===== src/rtl/burst_initiator_pkg.sv =====
// Shared constants, FSM state type and command-length rule for the burst initiator.
package burst_initiator_pkg;
  localparam int ADDR_WIDTH = 8;
  localparam int DATA_WIDTH = 8;
  localparam int BURST_LEN  = 8;
  localparam int RD_LAT     = 1;
  localparam int LEN_W      = $clog2(BURST_LEN) + 1;
  localparam int IDX_W      = $clog2(BURST_LEN);

  localparam logic [LEN_W-1:0] MAX_LEN = LEN_W'(BURST_LEN);

  typedef enum logic [2:0] {
    IDLE     = 3'd0,
    WR_FILL  = 3'd1,
    WR_BURST = 3'd2,
    RD_BURST = 3'd3,
    RD_DRAIN = 3'd4
  } state_t;

  function automatic logic len_legal(input logic [LEN_W-1:0] len);
    return (len != '0) && (len <= MAX_LEN);
  endfunction
endpackage


===== src/rtl/burst_initiator_if.sv =====
// Command, write-data, read-data and target-side signals of the burst initiator.
// A valid/ready pair transfers one item on every rising edge where both are high; valid may
// not depend on ready. rdata_valid has no ready and must be taken when it is high.
interface burst_initiator_if;
  import burst_initiator_pkg::*;

  logic                  cmd_valid;
  logic                  cmd_ready;
  logic                  cmd_write;
  logic [ADDR_WIDTH-1:0] cmd_addr;
  logic [LEN_W-1:0]      cmd_len;
  logic                  wdata_valid;
  logic                  wdata_ready;
  logic [DATA_WIDTH-1:0] wdata;
  logic                  rdata_valid;
  logic [DATA_WIDTH-1:0] rdata;
  logic                  done;
  logic                  err;
  logic [ADDR_WIDTH-1:0] addr_top;
  logic                  burst_en;
  logic                  wren;
  logic                  rden;
  logic [DATA_WIDTH-1:0] wr_data;
  logic [DATA_WIDTH-1:0] rd_data;

  // master: the initiator itself; slave: the command source plus the memory target
  modport master (
    input  cmd_valid, cmd_write, cmd_addr, cmd_len, wdata_valid, wdata, rd_data,
    output cmd_ready, wdata_ready, rdata_valid, rdata, done, err,
           addr_top, burst_en, wren, rden, wr_data
  );

  modport slave (
    output cmd_valid, cmd_write, cmd_addr, cmd_len, wdata_valid, wdata, rd_data,
    input  cmd_ready, wdata_ready, rdata_valid, rdata, done, err,
           addr_top, burst_en, wren, rden, wr_data
  );
endinterface


===== src/rtl/burst_initiator_wbuf.sv =====
// Write-beat buffer: filled by write index, replayed by beat index during the write burst.
module burst_initiator_wbuf
  import burst_initiator_pkg::*;
(
  input  logic                  clk,
  input  logic                  we,
  input  logic [IDX_W-1:0]      waddr,
  input  logic [DATA_WIDTH-1:0] wdata,
  input  logic [IDX_W-1:0]      raddr,
  output logic [DATA_WIDTH-1:0] rdata
);
  logic [DATA_WIDTH-1:0] mem [BURST_LEN];

  always_ff @(posedge clk) begin
    if (we) mem[waddr] <= wdata;
  end

  assign rdata = mem[raddr];
endmodule


===== src/rtl/burst_initiator.sv =====
// Burst initiator: takes read/write commands, buffers write beats, drives the burst target
// and returns read data through a latency-matched valid pipe.
module burst_initiator
  import burst_initiator_pkg::*;
(
  input  logic              clk,
  input  logic              rst,
  burst_initiator_if.master bus,
  output state_t            dbg_state
);
  state_t                state;
  logic [ADDR_WIDTH-1:0] addr_q;
  logic [LEN_W-1:0]      len_q;
  logic [LEN_W-1:0]      beat_cnt;
  logic [LEN_W-1:0]      fill_cnt;
  logic                  err_q;
  logic [RD_LAT-1:0]     rv_pipe;
  logic [RD_LAT-1:0]     last_pipe;
  logic                  wr_active;
  logic                  rd_active;
  logic                  last_beat;
  logic                  buf_we;
  logic [DATA_WIDTH-1:0] buf_rdata;

  assign wr_active = (state == WR_BURST);
  assign rd_active = (state == RD_BURST);
  assign last_beat = (beat_cnt == len_q - 1'b1);
  assign buf_we    = (state == WR_FILL) && bus.wdata_valid;

  burst_initiator_wbuf u_wbuf (
    .clk   (clk),
    .we    (buf_we),
    .waddr (fill_cnt[IDX_W-1:0]),
    .wdata (bus.wdata),
    .raddr (beat_cnt[IDX_W-1:0]),
    .rdata (buf_rdata)
  );

  always_ff @(posedge clk) begin
    if (rst) begin
      state     <= IDLE;
      addr_q    <= '0;
      len_q     <= '0;
      beat_cnt  <= '0;
      fill_cnt  <= '0;
      err_q     <= 1'b0;
      rv_pipe   <= '0;
      last_pipe <= '0;
    end else begin
      err_q        <= 1'b0;
      // last_pipe tags the final read beat so done lands on its rdata_valid
      rv_pipe[0]   <= rd_active;
      last_pipe[0] <= rd_active && last_beat;
      for (int i = 1; i < RD_LAT; i++) begin
        rv_pipe[i]   <= rv_pipe[i-1];
        last_pipe[i] <= last_pipe[i-1];
      end

      case (state)
        IDLE: begin
          if (bus.cmd_valid) begin
            addr_q   <= bus.cmd_addr;
            len_q    <= bus.cmd_len;
            beat_cnt <= '0;
            fill_cnt <= '0;
            if (!len_legal(bus.cmd_len)) err_q <= 1'b1;
            else if (bus.cmd_write)      state <= WR_FILL;
            else                         state <= RD_BURST;
          end
        end
        WR_FILL: begin
          if (bus.wdata_valid) begin
            fill_cnt <= fill_cnt + 1'b1;
            if (fill_cnt == len_q - 1'b1) state <= WR_BURST;
          end
        end
        WR_BURST: begin
          if (last_beat) state <= IDLE;
          else           beat_cnt <= beat_cnt + 1'b1;
        end
        RD_BURST: begin
          if (last_beat) state <= RD_DRAIN;
          else           beat_cnt <= beat_cnt + 1'b1;
        end
        RD_DRAIN: begin
          if (last_pipe[RD_LAT-1]) state <= IDLE;
        end
        default: state <= IDLE;
      endcase
    end
  end

  // Target outputs decode only registered state, so all are 0 outside the two burst states
  assign bus.wren        = wr_active;
  assign bus.rden        = rd_active;
  assign bus.burst_en    = (wr_active || rd_active) && (len_q > LEN_W'(1));
  assign bus.addr_top    = (wr_active || rd_active) ? addr_q : '0;
  assign bus.wr_data     = wr_active ? buf_rdata : '0;
  assign bus.cmd_ready   = (state == IDLE);
  assign bus.wdata_ready = (state == WR_FILL);
  assign bus.rdata_valid = rv_pipe[RD_LAT-1];
  assign bus.rdata       = rv_pipe[RD_LAT-1] ? bus.rd_data : '0;
  assign bus.done        = (wr_active && last_beat) || last_pipe[RD_LAT-1];
  assign bus.err         = err_q;
  assign dbg_state       = state;
endmodule


===== src/flat_wrapper.sv =====
// flat-port wrapper written by rule: the top's interface ports become plain ports
module burst_initiator_flat import burst_initiator_pkg::*;
  (clk, rst, dbg_state, bus_cmd_valid, bus_cmd_write, bus_cmd_addr, bus_cmd_len, bus_wdata_valid, bus_wdata, bus_rd_data, bus_cmd_ready, bus_wdata_ready, bus_rdata_valid, bus_rdata, bus_done, bus_err, bus_addr_top, bus_burst_en, bus_wren, bus_rden, bus_wr_data);
  burst_initiator_if bus_i ();
  input  logic clk;
  input  logic rst;
  output state_t dbg_state;
  input wire logic [$bits(bus_i.cmd_valid)-1:0] bus_cmd_valid;
  input wire logic [$bits(bus_i.cmd_write)-1:0] bus_cmd_write;
  input wire logic [$bits(bus_i.cmd_addr)-1:0] bus_cmd_addr;
  input wire logic [$bits(bus_i.cmd_len)-1:0] bus_cmd_len;
  input wire logic [$bits(bus_i.wdata_valid)-1:0] bus_wdata_valid;
  input wire logic [$bits(bus_i.wdata)-1:0] bus_wdata;
  input wire logic [$bits(bus_i.rd_data)-1:0] bus_rd_data;
  output wire logic [$bits(bus_i.cmd_ready)-1:0] bus_cmd_ready;
  output wire logic [$bits(bus_i.wdata_ready)-1:0] bus_wdata_ready;
  output wire logic [$bits(bus_i.rdata_valid)-1:0] bus_rdata_valid;
  output wire logic [$bits(bus_i.rdata)-1:0] bus_rdata;
  output wire logic [$bits(bus_i.done)-1:0] bus_done;
  output wire logic [$bits(bus_i.err)-1:0] bus_err;
  output wire logic [$bits(bus_i.addr_top)-1:0] bus_addr_top;
  output wire logic [$bits(bus_i.burst_en)-1:0] bus_burst_en;
  output wire logic [$bits(bus_i.wren)-1:0] bus_wren;
  output wire logic [$bits(bus_i.rden)-1:0] bus_rden;
  output wire logic [$bits(bus_i.wr_data)-1:0] bus_wr_data;
  assign bus_i.cmd_valid = bus_cmd_valid;
  assign bus_i.cmd_write = bus_cmd_write;
  assign bus_i.cmd_addr = bus_cmd_addr;
  assign bus_i.cmd_len = bus_cmd_len;
  assign bus_i.wdata_valid = bus_wdata_valid;
  assign bus_i.wdata = bus_wdata;
  assign bus_i.rd_data = bus_rd_data;
  assign bus_cmd_ready = bus_i.cmd_ready;
  assign bus_wdata_ready = bus_i.wdata_ready;
  assign bus_rdata_valid = bus_i.rdata_valid;
  assign bus_rdata = bus_i.rdata;
  assign bus_done = bus_i.done;
  assign bus_err = bus_i.err;
  assign bus_addr_top = bus_i.addr_top;
  assign bus_burst_en = bus_i.burst_en;
  assign bus_wren = bus_i.wren;
  assign bus_rden = bus_i.rden;
  assign bus_wr_data = bus_i.wr_data;
  burst_initiator u_core (.clk(clk), .rst(rst), .bus(bus_i), .dbg_state(dbg_state));
endmodule

===== config.mk =====
export PLATFORM = ihp-sg13g2
export DESIGN_NAME = burst_initiator_flat
export DESIGN_NICKNAME = d
export VERILOG_FILES = /design/src/rtl/burst_initiator_pkg.sv /design/src/rtl/burst_initiator_if.sv /design/src/rtl/burst_initiator_wbuf.sv /design/src/rtl/burst_initiator.sv /design/src/flat_wrapper.sv
export SDC_FILE = /design/constraint.sdc
export NUM_CORES = 1
export LEC_CHECK = 0
export BUFFER_PORTS_ARGS = -buffer_cell sg13g2_buf_2
export CAP_MARGIN = 20
export CORE_MARGIN = 20
export CORE_UTILIZATION = 25
export CTS_CLUSTER_SIZE = 5
export DETAILED_ROUTE_END_ITERATION = 7
export GPL_TIMING_DRIVEN = 0
export PLACE_DENSITY = 0.37
export SLEW_MARGIN = 20
export SYNTH_ARGS = -nofsm -noshare
export SYNTH_HDL_FRONTEND = slang
export SYNTH_HIERARCHICAL = 1
export SYNTH_SLANG_ARGS = --single-unit

===== constraint.sdc =====
create_clock -name clk -period 1.8 [get_ports clk]
set_input_delay 0.09 -clock clk [delete_from_list [all_inputs] [get_ports clk]]
set_output_delay 0.09 -clock clk [all_outputs]
set_load 0.005 [all_outputs]

==> impl_metrics.env, run 1 <==
export IMPL_reg2reg_slack_ns=0.26
export IMPL_grt_max_degree=17
export IMPL_dp_cells=537
export IMPL_p_seq_frac=0.526
export IMPL_start_util=0.255
export IMPL_rr_worst_depth=8
export IMPL_p_per_area_nw_per_um2=561
export IMPL_drive_above_1_share=0.192
export IMPL_cpMaxStageDelayCell="dfrbpq_1"
export IMPL_ys_ff_latch=90
export IMPL_numPortBuffers=67
export IMPL_antenna_left=0
export IMPL_grt_pass1_vias=3568
export IMPL_chipHeight_um=221
export IMPL_worstHoldEndpoint="u_core/addr_q[2]$_SDFFE_PP0P_"
export IMPL_setup_ws_ns=0.172
export IMPL_core_um2=32100
export IMPL_finalPower_uw=5910
export IMPL_routed_via_count=3149
export IMPL_pre_cts_ws_ns=0.130
export IMPL_max_freq_ghz=0.614
export IMPL_drc=0
export IMPL_totalWireLength_um=16800
export IMPL_vdd_drop_max_uv=7350
export IMPL_syn_inst=370
export IMPL_nets=602
export IMPL_first_pass_iters=4
export IMPL_r2r_end="u_core/u_wbuf/mem[3][7]$_DFFE_PP_"
export IMPL_dieArea_um2=49000
export IMPL_start_kind="register"
export IMPL_dr_first_iter_drc_count=53
export IMPL_syn_area_um2=8210
export IMPL_yosysWarnings=5
export IMPL_clockPowerShare=0.336
export IMPL_clock_sinks=90
export IMPL_grt_antenna_before_repair=0
export IMPL_cp_arrival_ns=1.54
export IMPL_grt_pass1_wl_um=25500
export IMPL_syn2layout_area_growth_pct=28.5
export IMPL_fp_dieW_um=221
export IMPL_violations="fanout limit"
export IMPL_comb_power_share=0.139
export IMPL_holdPathStages=3
export IMPL_cap_violations=0
export IMPL_period_needed_ns=1.63
export IMPL_io_pins=68
export IMPL_h_tree_depth=4
export IMPL_hold_viol=0
export IMPL_fin_skew_ns=0.00559
export IMPL_cp_end_kind="primary output"
export IMPL_swShare=0.184
export IMPL_cts_root_buf="buf_8"
export IMPL_gp_congestion=0.468
export IMPL_slew_viol_final=0
export IMPL_internal_power_uw=4820
export IMPL_postCtsSetupBuffers=0
export IMPL_nFillCells=2079
export IMPL_outcome="finished, violations left"
export IMPL_timing_hold_worst_class="in2reg"
export IMPL_hold_ws_ns=0.0297
export IMPL_min_from="rst"
export IMPL_drv_fanout=1
export IMPL_clock_latency_ns=0.30
export IMPL_power_leakage_uw=1.41
export IMPL_taps=0
export IMPL_track_usage=0.0481
export IMPL_tns_ns=0
export IMPL_syn_area_per_cell_um2=22.2
export IMPL_wl_per_cell_um=29.3
export IMPL_yosysUniqueCellTypes=35
export IMPL_vias_per_cell=5.50
export IMPL_cp_max_fo=8
export IMPL_finalCritPeriodShare=0.904
export IMPL_cpPeakStageDelay_ns=0.29
export IMPL_relSlewSlack=0.857
export IMPL_setup_viol=0
export IMPL_worst_path_buf_inv=4
export IMPL_cts_tree="done"
export IMPL_path_cells="buf_8, buf_16, buf_4, mux4_1, mux2_1, and2_1, buf_2"
export IMPL_cp_top_family="buffers and inverters"
export IMPL_overflow=0
export IMPL_yosysSeqAreaShare=0.537
export IMPL_rsz0062_at_grt="no"
export IMPL_path_class="reg2out"
export IMPL_diodes=0
export IMPL_cts_buffer_depth=2
export IMPL_switchingPower_uw=1090
export IMPL_rows=47
export IMPL_r2r_start="u_core/dbg_state[0]$_SDFFE_PP0P_"
export IMPL_cts_buffers_inserted=17
export IMPL_dp_hpwl_um=12400
export IMPL_cp_required_ns=1.71
export IMPL_tightest_slew_ns=0.359
export IMPL_clkSlewWorstSetupHoldPaths_ns=0.03
export IMPL_finalNonFillerCells=573
==> worst register-to-register path: stages, from the launching register on <==
cell and delay (ns):
dfrbpq_1 0.25, nor2b_1 0.17, nand2b_2 0.10, inv_1 0.06
and2_1 0.09, buf_2 0.11, nand2_2 0.09, nor2_2 0.30
mux2_1 0.24
==> sequential cells by signal (all words and copies together) (netlist names) <==
register                count
u_core/u_wbuf/mem          64
u_core/addr_q               8
u_core/beat_cnt             4
u_core/fill_cnt             4
u_core/len_q                4
u_core/dbg_state            3
u_core/bus.err              1
u_core/bus.rdata_valid      1
u_core/last_pipe            1
==> cells in the mapped netlist (all sizes together) <==
| cell | n | area share |
|---|---|---|
| a21o | 3 | 0.0046 |
| a21oi | 19 | 0.021 |
| a221oi | 1 | 0.0018 |
| a22oi | 1 | 0.0013 |
| and2 | 30 | 0.033 |
| and4 | 1 | 0.0018 |
| buf | 16 | 0.027 |
| dfrbpq | 90 | 0.54 |
| inv | 7 | 0.0046 |
| mux2 | 73 | 0.16 |
| mux4 | 16 | 0.074 |
| nand2 | 34 | 0.030 |
| nand2b | 10 | 0.014 |
| nand3 | 5 | 0.0055 |
| nand3b | 1 | 0.0015 |
| nand4 | 5 | 0.0066 |
| nor2 | 17 | 0.018 |
| nor2b | 8 | 0.0088 |
| nor3 | 8 | 0.011 |
| nor4 | 4 | 0.0053 |
| o21ai | 4 | 0.0044 |
| or2 | 1 | 0.0011 |
| or3 | 4 | 0.0062 |
| or4 | 1 | 0.0018 |
| tiehi | 2 | 0.0018 |
| xnor2 | 2 | 0.0035 |
| xor2 | 7 | 0.012 |
==> cell usage in the layout (no fill, tap or decap), drive strengths merged <==
cell type    netlist  final
or4                1      1
inv                7     13
nor4               4      4
a22oi              1      1
nand2             34     34
nor2b              8      8
buf               16    112
a21o               3      3
nand2b            10     10
tiehi              2     90
a221oi             1      1
xnor2              2      2
o21ai              4      4
a21oi             19     19
nand4              5      5
or2                1      1
mux4              16     16
dlygate4sd3        0     13
xor2               7      7
nor2              17     17
mux2              73     73
or3                4      4
and2              30     30
nand3b             1      1
nor3               8      8
nand3              5      5
and4               1      1
dfrbpq            90     90
==> layer usage <==
| metal | GRT usage | wire (um) | vias to the layer above |
|---|---|---|---|
| Metal1 | - | - | 1711 |
| Metal2 | 0.108 | 8560 | 1431 |
| Metal3 | 0.0862 | 8220 | 7 |
| Metal4 | 0 | 35 | 0 |
| Metal5 | 0 | 0 | - |
==> worst max path at each step <==
stage,start,end,cells after the start
6_report,u_core/beat_cnt[2]$_SDFFE_PP0P_,bus_wr_data[0],7
2_1_floorplan,u_core/dbg_state[0]$_SDFFE_PP0P_,u_core/u_wbuf/mem[6][0]$_DFFE_PP_,8
3_3_place_gp,u_core/dbg_state[0]$_SDFFE_PP0P_,u_core/u_wbuf/mem[3][5]$_DFFE_PP_,8
4_1_cts,u_core/beat_cnt[2]$_SDFFE_PP0P_,bus_wr_data[0],7
5_1_grt,u_core/dbg_state[2]$_SDFFE_PP0P_,bus_wr_data[0],7
3_5_place_dp,u_core/beat_cnt[2]$_SDFFE_PP0P_,bus_wr_data[0],7
==> power by group through the flow <==
stage	clock network [uW]	registers [uW]	logic, uW
floorplan	0	3110	576
global placement	0	3140	799
detailed placement	0	3140	814
CTS	2040	3110	838
global route	2120	3130	914
finish	1980	3110	820
==> kinds of logic (layout without fill, tap and decap cells) <==
family	Yosys count	in the layout	share of synthesized area
compound gates	28	28	0.0331
buf+inv	23	138	0.0311
simple gates	129	129	0.146
mux	89	89	0.235
xor+xnor	9	9	0.0159
other cells	2	90	0.00177
flops	90	90	0.537
==> through the flow <==
stage / cell area, um2 / util
finish: 10600 / 0.328
global route: 10600 / 0.328
CTS: 10500 / 0.328
detailed placement: 9550 / 0.297
global placement: 9460 / 0.294
floorplan: 8850 / -
==> repair_timing <==
| item | in CTS | in global routing |
|---|---|---|
| hold buffers | 13 | 0 |
| setup endpoints to repair | 6 | 6 |
| endpoints found under the hold margin | 13 | 0 |
| resized for setup | 1 | 2 |
==> final cells by class <==
| type | count | area, um2 | share of cell area |
|---|---|---|---|
| Clock buffer | 17 | 749 | 0.0710 |
| Multi-Input combinational cell | 255 | 3530 | 0.335 |
| Inverter | 7 | 38.1 | 0.00361 |
| Timing Repair Buffer | 92 | 916 | 0.0868 |
| Buffer | 16 | 218 | 0.0206 |
| Tie cell | 90 | 653 | 0.0619 |
| Clock inverter | 6 | 32.7 | 0.00310 |
| Sequential cell | 90 | 4410 | 0.418 |
Note: power is estimated with default switching activity, not from simulation.
==> inputs of run 2 (changes only) <==
--- a/config.mk
+++ b/config.mk
@@ -7,12 +7,15 @@
 export LEC_CHECK = 0
 export BUFFER_PORTS_ARGS = -buffer_cell sg13g2_buf_2
 export CAP_MARGIN = 20
+export CELL_PAD_IN_SITES_DETAIL_PLACEMENT = 1
+export CELL_PAD_IN_SITES_GLOBAL_PLACEMENT = 2
 export CORE_MARGIN = 20
 export CORE_UTILIZATION = 25
+export CTS_BUF_LIST = sg13g2_buf_4
 export CTS_CLUSTER_SIZE = 5
 export DETAILED_ROUTE_END_ITERATION = 7
 export GPL_TIMING_DRIVEN = 0
-export PLACE_DENSITY = 0.37
+export PLACE_DENSITY = 0.49
 export SLEW_MARGIN = 20
 export SYNTH_ARGS = -nofsm -noshare
 export SYNTH_HDL_FRONTEND = slang
==> impl_metrics.env, run 2 (synthesis results as in run 1) <==
export IMPL_first_pass_iters=4
export IMPL_routed_via_count=3145
export IMPL_path_cells="buf_8, buf_16, buf_4, mux4_1, mux2_1, and2_1, buf_2"
export IMPL_timing_hold_worst_class="in2reg"
export IMPL_clkSlewWorstSetupHoldPaths_ns=0.06
export IMPL_h_tree_depth=4
export IMPL_clock_sinks=90
export IMPL_clock_latency_ns=0.30
export IMPL_regMostFlops="u_core/u_wbuf/mem"
export IMPL_vias_per_cell=5.40
export IMPL_drv_fanout=1
export IMPL_dp_hpwl_um=13300
export IMPL_finalCritPeriodShare=0.887
export IMPL_grt_antenna_before_repair=0
export IMPL_layout_common_cells="90 x tiehi, 88 x dfrbpq_1, 73 x mux2_1, 72 x buf_2, 33 x nand2_1"
export IMPL_relSlewSlack=0.856
export IMPL_antenna_left=0
export IMPL_vdd_drop_max_uv=3270
export IMPL_violations="fanout limit"
export IMPL_fp_dieW_um=221
export IMPL_use_metal2=0.120
export IMPL_start_util=0.255
export IMPL_core_um2=32100
export IMPL_dr_first_iter_drc_count=65
export IMPL_fin_skew_ns=0.00862
export IMPL_syn2layout_area_growth_pct=24.7
export IMPL_finalPower_uw=4770
export IMPL_finalNonFillerCells=582
export IMPL_grt_use_metal3=0.0888
export IMPL_max_freq_ghz=0.627
export IMPL_cts_tree="done"
export IMPL_largest_reg_flops=64
export IMPL_reg2reg_slack_ns=0.25
export IMPL_drc=0
export IMPL_totalWireLength_um=18100
export IMPL_cpPeakStageDelay_ns=0.27
export IMPL_hold_viol=0
export IMPL_start_kind="register"
export IMPL_overflow=0
export IMPL_tns_ns=0
export IMPL_nets=611
export IMPL_slew_viol_final=0
export IMPL_dieArea_um2=49000
export IMPL_rsz0062_at_grt="no"
export IMPL_diodes=0
export IMPL_wl_per_cell_um=31.2
export IMPL_cts_root_buf="buf_4"
export IMPL_grt_pass1_vias=3603
export IMPL_gp_congestion=0.477
export IMPL_outcome="finished, violations left"
export IMPL_drive_above_1_share=0.204
export IMPL_taps=0
export IMPL_top_usage_layer="Metal2"
export IMPL_io_pins=68
export IMPL_power_leakage_uw=1.38
export IMPL_cpMaxStageDelayCell="mux4_1"
export IMPL_grt_pass1_wl_um=27100
export IMPL_tightest_slew_ns=0.362
export IMPL_cts_buffer_depth=2
export IMPL_track_usage=0.0514
export IMPL_cp_arrival_ns=1.51
export IMPL_metal4_usage=0
export IMPL_path_class="reg2out"
export IMPL_dp_cells=537
export IMPL_p_per_area_nw_per_um2=466
export IMPL_rows=47
export IMPL_cp_end_kind="primary output"
export IMPL_final_common_cell="tiehi"
export IMPL_reg_top3="u_core/u_wbuf/mem x64, u_core/addr_q x8"
export IMPL_setup_viol=0
export IMPL_numPortBuffers=67
export IMPL_grt_max_degree=17
export IMPL_cts_buffers_inserted=17
export IMPL_cap_violations=0
export IMPL_hold_ws_ns=0.0361
export IMPL_period_needed_ns=1.60
export IMPL_cp_max_fo=8
export IMPL_chipHeight_um=221
export IMPL_cp_required_ns=1.71
-- run 2: cell count changes in the layout (fill, tap and decap cells not counted), sizes merged --
| cell | previous run | this run |
|---|---|---|
| buf | 112 | 117 |
| dlygate4sd3 | 13 | 17 |
-- run 2: final cells by class --
cell class              instances  area [um2]
plain buffers                  16         218
fillers                      2230       21900
inverters                       7        38.1
clock buffers                  17         247
clock inverters                 6        32.7
tie cells                      90         653
repair buffers                101        1100
multi-input cells             255        3540
flip-flops and latches         90        4410
-- run 2: power by group --
group / total, uW / switching [uW] / internal [uW]
logic: 840 / 367 / 473
registers: 3090 / 94.3 / 3000
clock network: 838 / 481 / 355
-- run 2: path summary, 6_finish.rpt --
check	startpoint	to	cells after the start
worst max-delay path	u_core/beat_cnt[2]$_SDFFE_PP0P_	bus_wr_data[1]	7
worst min-delay path	bus_wdata[6]	u_core/u_wbuf/mem[6][6]$_DFFE_PP_	2
worst max register to register	u_core/dbg_state[0]$_SDFFE_PP0P_	u_core/u_wbuf/mem[1][3]$_DFFE_PP_	9
worst min register to register	u_core/addr_q[6]$_SDFFE_PP0P_	u_core/addr_q[6]$_SDFFE_PP0P_	2
-- run 2: layer usage --
metal	vias up	wire, um
Metal5	-	0
Metal4	0	3
Metal3	2	8660
Metal2	1416	9480
Metal1	1727	-
-- run 2: repair_timing --
action / 4_1_cts / 5_1_grt
cloned: 0 / 0
pin swaps: 0 / 5
hold endpoints to repair: 13 / 5
endpoints found under the setup margin: 6 / 48
hold buffers: 13 / 4
gates resized for setup: 3 / 4
setup buffers: 0 / 5
-- run 2: critical path: cells and delay by family (launching register included) --
kind / cells / cell delay, ns
buffers and inverters: 4 / 0.46
and+or+nand+nor: 1 / 0.08
DFF: 1 / 0.25
muxes: 2 / 0.41
-- run 2: through the flow --
stage / worst slack, ns / area [um2] / utilization
final: 0.204 / 10200 / 0.319
after global routing: 0.0307 / 10200 / 0.319
after CTS: 0.0542 / 10000 / 0.313
after detailed placement: 0.0901 / 9550 / 0.297
after global placement: 0.0626 / 9460 / 0.294
after floorplan: 0.546 / 8850 / -
==> inputs of run 3 (changes only) <==
--- a/config.mk
+++ b/config.mk
@@ -16,7 +16,8 @@
 export DETAILED_ROUTE_END_ITERATION = 7
 export GPL_TIMING_DRIVEN = 0
 export PLACE_DENSITY = 0.49
-export SLEW_MARGIN = 20
+export RECOVER_POWER = 100
+export SLEW_MARGIN = 5
 export SYNTH_ARGS = -nofsm -noshare
 export SYNTH_HDL_FRONTEND = slang
 export SYNTH_HIERARCHICAL = 1
==> constraint.sdc (replaced) <==
create_clock -name clk -period 1.8 [get_ports clk]
set_input_delay 0.09 -clock clk [delete_from_list [all_inputs] [get_ports clk]]
set_output_delay 0.09 -clock clk [all_outputs]
set_load 0.05 [all_outputs]
==> impl_metrics.env, run 3 (synthesis results as in run 1) <==
export IMPL_grt_max_degree=17
export IMPL_diodes=0
export IMPL_gp_congestion=0.477
export IMPL_timing_hold_worst_class="in2reg"
export IMPL_cp_max_fo=8
export IMPL_syn2layout_area_growth_pct=23.7
export IMPL_outcome="finished, violations left"
export IMPL_dieArea_um2=49000
export IMPL_numPortBuffers=67
export IMPL_clock_sinks=90
export IMPL_taps=0
export IMPL_io_pins=68
export IMPL_vias_per_cell=5.40
export IMPL_nets=614
export IMPL_tightest_slew_ns=0.361
export IMPL_slew_viol_final=0
export IMPL_cp_end_kind="primary output"
export IMPL_grt_pass1_wl_um=27100
export IMPL_clock_latency_ns=0.30
export IMPL_relSlewSlack=0.856
export IMPL_grt_antenna_before_repair=0
export IMPL_tns_ns=0
export IMPL_drive_above_1_share=0.154
export IMPL_nFillCells=2248
export IMPL_cp_required_ns=1.71
export IMPL_chipHeight_um=221
export IMPL_period_needed_ns=1.63
export IMPL_vdd_drop_max_uv=2320
export IMPL_finalCritPeriodShare=0.905
export IMPL_rsz0062_at_grt="no"
export IMPL_layout_common_cells="90 x tiehi, 88 x dfrbpq_1, 73 x mux2_1, 51 x buf_2, 43 x buf_1"
export IMPL_overflow=0
export IMPL_drv_fanout=1
export IMPL_cts_tree="done"
export IMPL_reg_top3="u_core/u_wbuf/mem x64, u_core/addr_q x8"
export IMPL_core_um2=32100
export IMPL_p_per_area_nw_per_um2=480
export IMPL_cp_arrival_ns=1.54
export IMPL_power_leakage_uw=1.38
export IMPL_hold_viol=0
export IMPL_largest_reg_flops=64
export IMPL_violations="fanout limit"
export IMPL_drc=0
export IMPL_fp_dieW_um=221
export IMPL_regMostFlops="u_core/u_wbuf/mem"
export IMPL_routed_via_count=3158
export IMPL_h_tree_depth=4
export IMPL_wl_per_cell_um=31.0
export IMPL_totalWireLength_um=18200
export IMPL_antenna_left=0
export IMPL_clkSlewWorstSetupHoldPaths_ns=0.05
export IMPL_fin_skew_ns=0.00808
export IMPL_max_freq_ghz=0.614
export IMPL_finalPower_uw=4880
export IMPL_start_util=0.255
export IMPL_cts_root_buf="buf_4"
export IMPL_cap_violations=0
export IMPL_final_common_cell="tiehi"
export IMPL_rows=47
export IMPL_grt_pass1_vias=3606
export IMPL_first_pass_iters=4
export IMPL_cts_buffers_inserted=17
export IMPL_setup_viol=0
export IMPL_multi_input_area_um2=3520
export IMPL_dr_first_iter_drc_count=64
export IMPL_hold_ws_ns=0.0361
export IMPL_start_kind="register"
export IMPL_path_class="reg2out"
export IMPL_regArea_um2=4410
export IMPL_track_usage=0.0514
export IMPL_cts_buffer_depth=2
export IMPL_dp_hpwl_um=13300
-- run 3: cell types whose count changed in the layout (fill, tap and decap cells not counted), sizes merged --
| cell | change |
|---|---|
| buf | +3 |
-- run 3: layout make-up --
cell class / count / share of cell area
Buffer: 16 / 0.0200
Clock buffer: 17 / 0.0243
Clock inverter: 6 / 0.00321
Inverter: 7 / 0.00375
Multi-Input combinational cell: 255 / 0.346
Sequential cell: 90 / 0.434
Tie cell: 90 / 0.0643
Timing Repair Buffer: 104 / 0.104
-- run 3: repair_timing --
| action | in CTS | in global routing |
|---|---|---|
| hold buffers | 13 | 4 |
| gates cloned | 0 | 0 |
| resized for setup | 4 | 4 |
| setup buffers | 0 | 8 |
| hold endpoints to repair | 13 | 5 |
| pin swaps | 0 | 5 |
| endpoints found under the setup margin | 6 | 51 |
-- run 3: routing by layer --
layer | routed length (um) | track usage | part of all wire | vias to the layer above
Metal4 | 3 | 0 | 0.00017 | 0
Metal2 | 9510 | 0.120 | 0.52 | 1426
Metal5 | 0 | 0 | 0 | -
Metal1 | - | - | - | 1730
Metal3 | 8650 | 0.0889 | 0.48 | 2
-- run 3: report_power, final --
group          total, uW  internal, uW  switching (uW)
Clock                841           355             484
Combinational        942           462             480
Sequential          3090          3000            94.1
-- run 3: critical path: stages, from the launching register on --
cell and delay [ns]:
dfrbpq_2 0.23, buf_8 0.12, buf_16 0.09, buf_4 0.16, mux4_1 0.26, mux2_1 0.14, and2_1 0.08, buf_2 0.14
-- run 3: through the flow --
step	area [um2]	setup slack, ns	std cells	util
floorplan	8850	0.186	458	-
global placement	9460	0.0626	525	0.294
detailed placement	9550	0.0569	537	0.297
CTS	10100	0.00580	573	0.313
global route	10200	0.0127	585	0.316
finish	10200	0.172	585	0.316
-- run 3: path summary, 6_finish.rpt --
path / end / startpoint / cells after the start / slack (ns)
setup / recovery: bus_wr_data[1] / u_core/beat_cnt[2]$_SDFFE_PP0P_ / 7 / 0.17
hold / removal: u_core/u_wbuf/mem[1][0]$_DFFE_PP_ / bus_wdata[0] / 2 / 0.04
setup reg to reg: u_core/u_wbuf/mem[4][0]$_DFFE_PP_ / u_core/dbg_state[0]$_SDFFE_PP0P_ / 9 / 0.19
hold reg to reg: u_core/addr_q[6]$_SDFFE_PP0P_ / u_core/addr_q[6]$_SDFFE_PP0P_ / 2 / 0.30
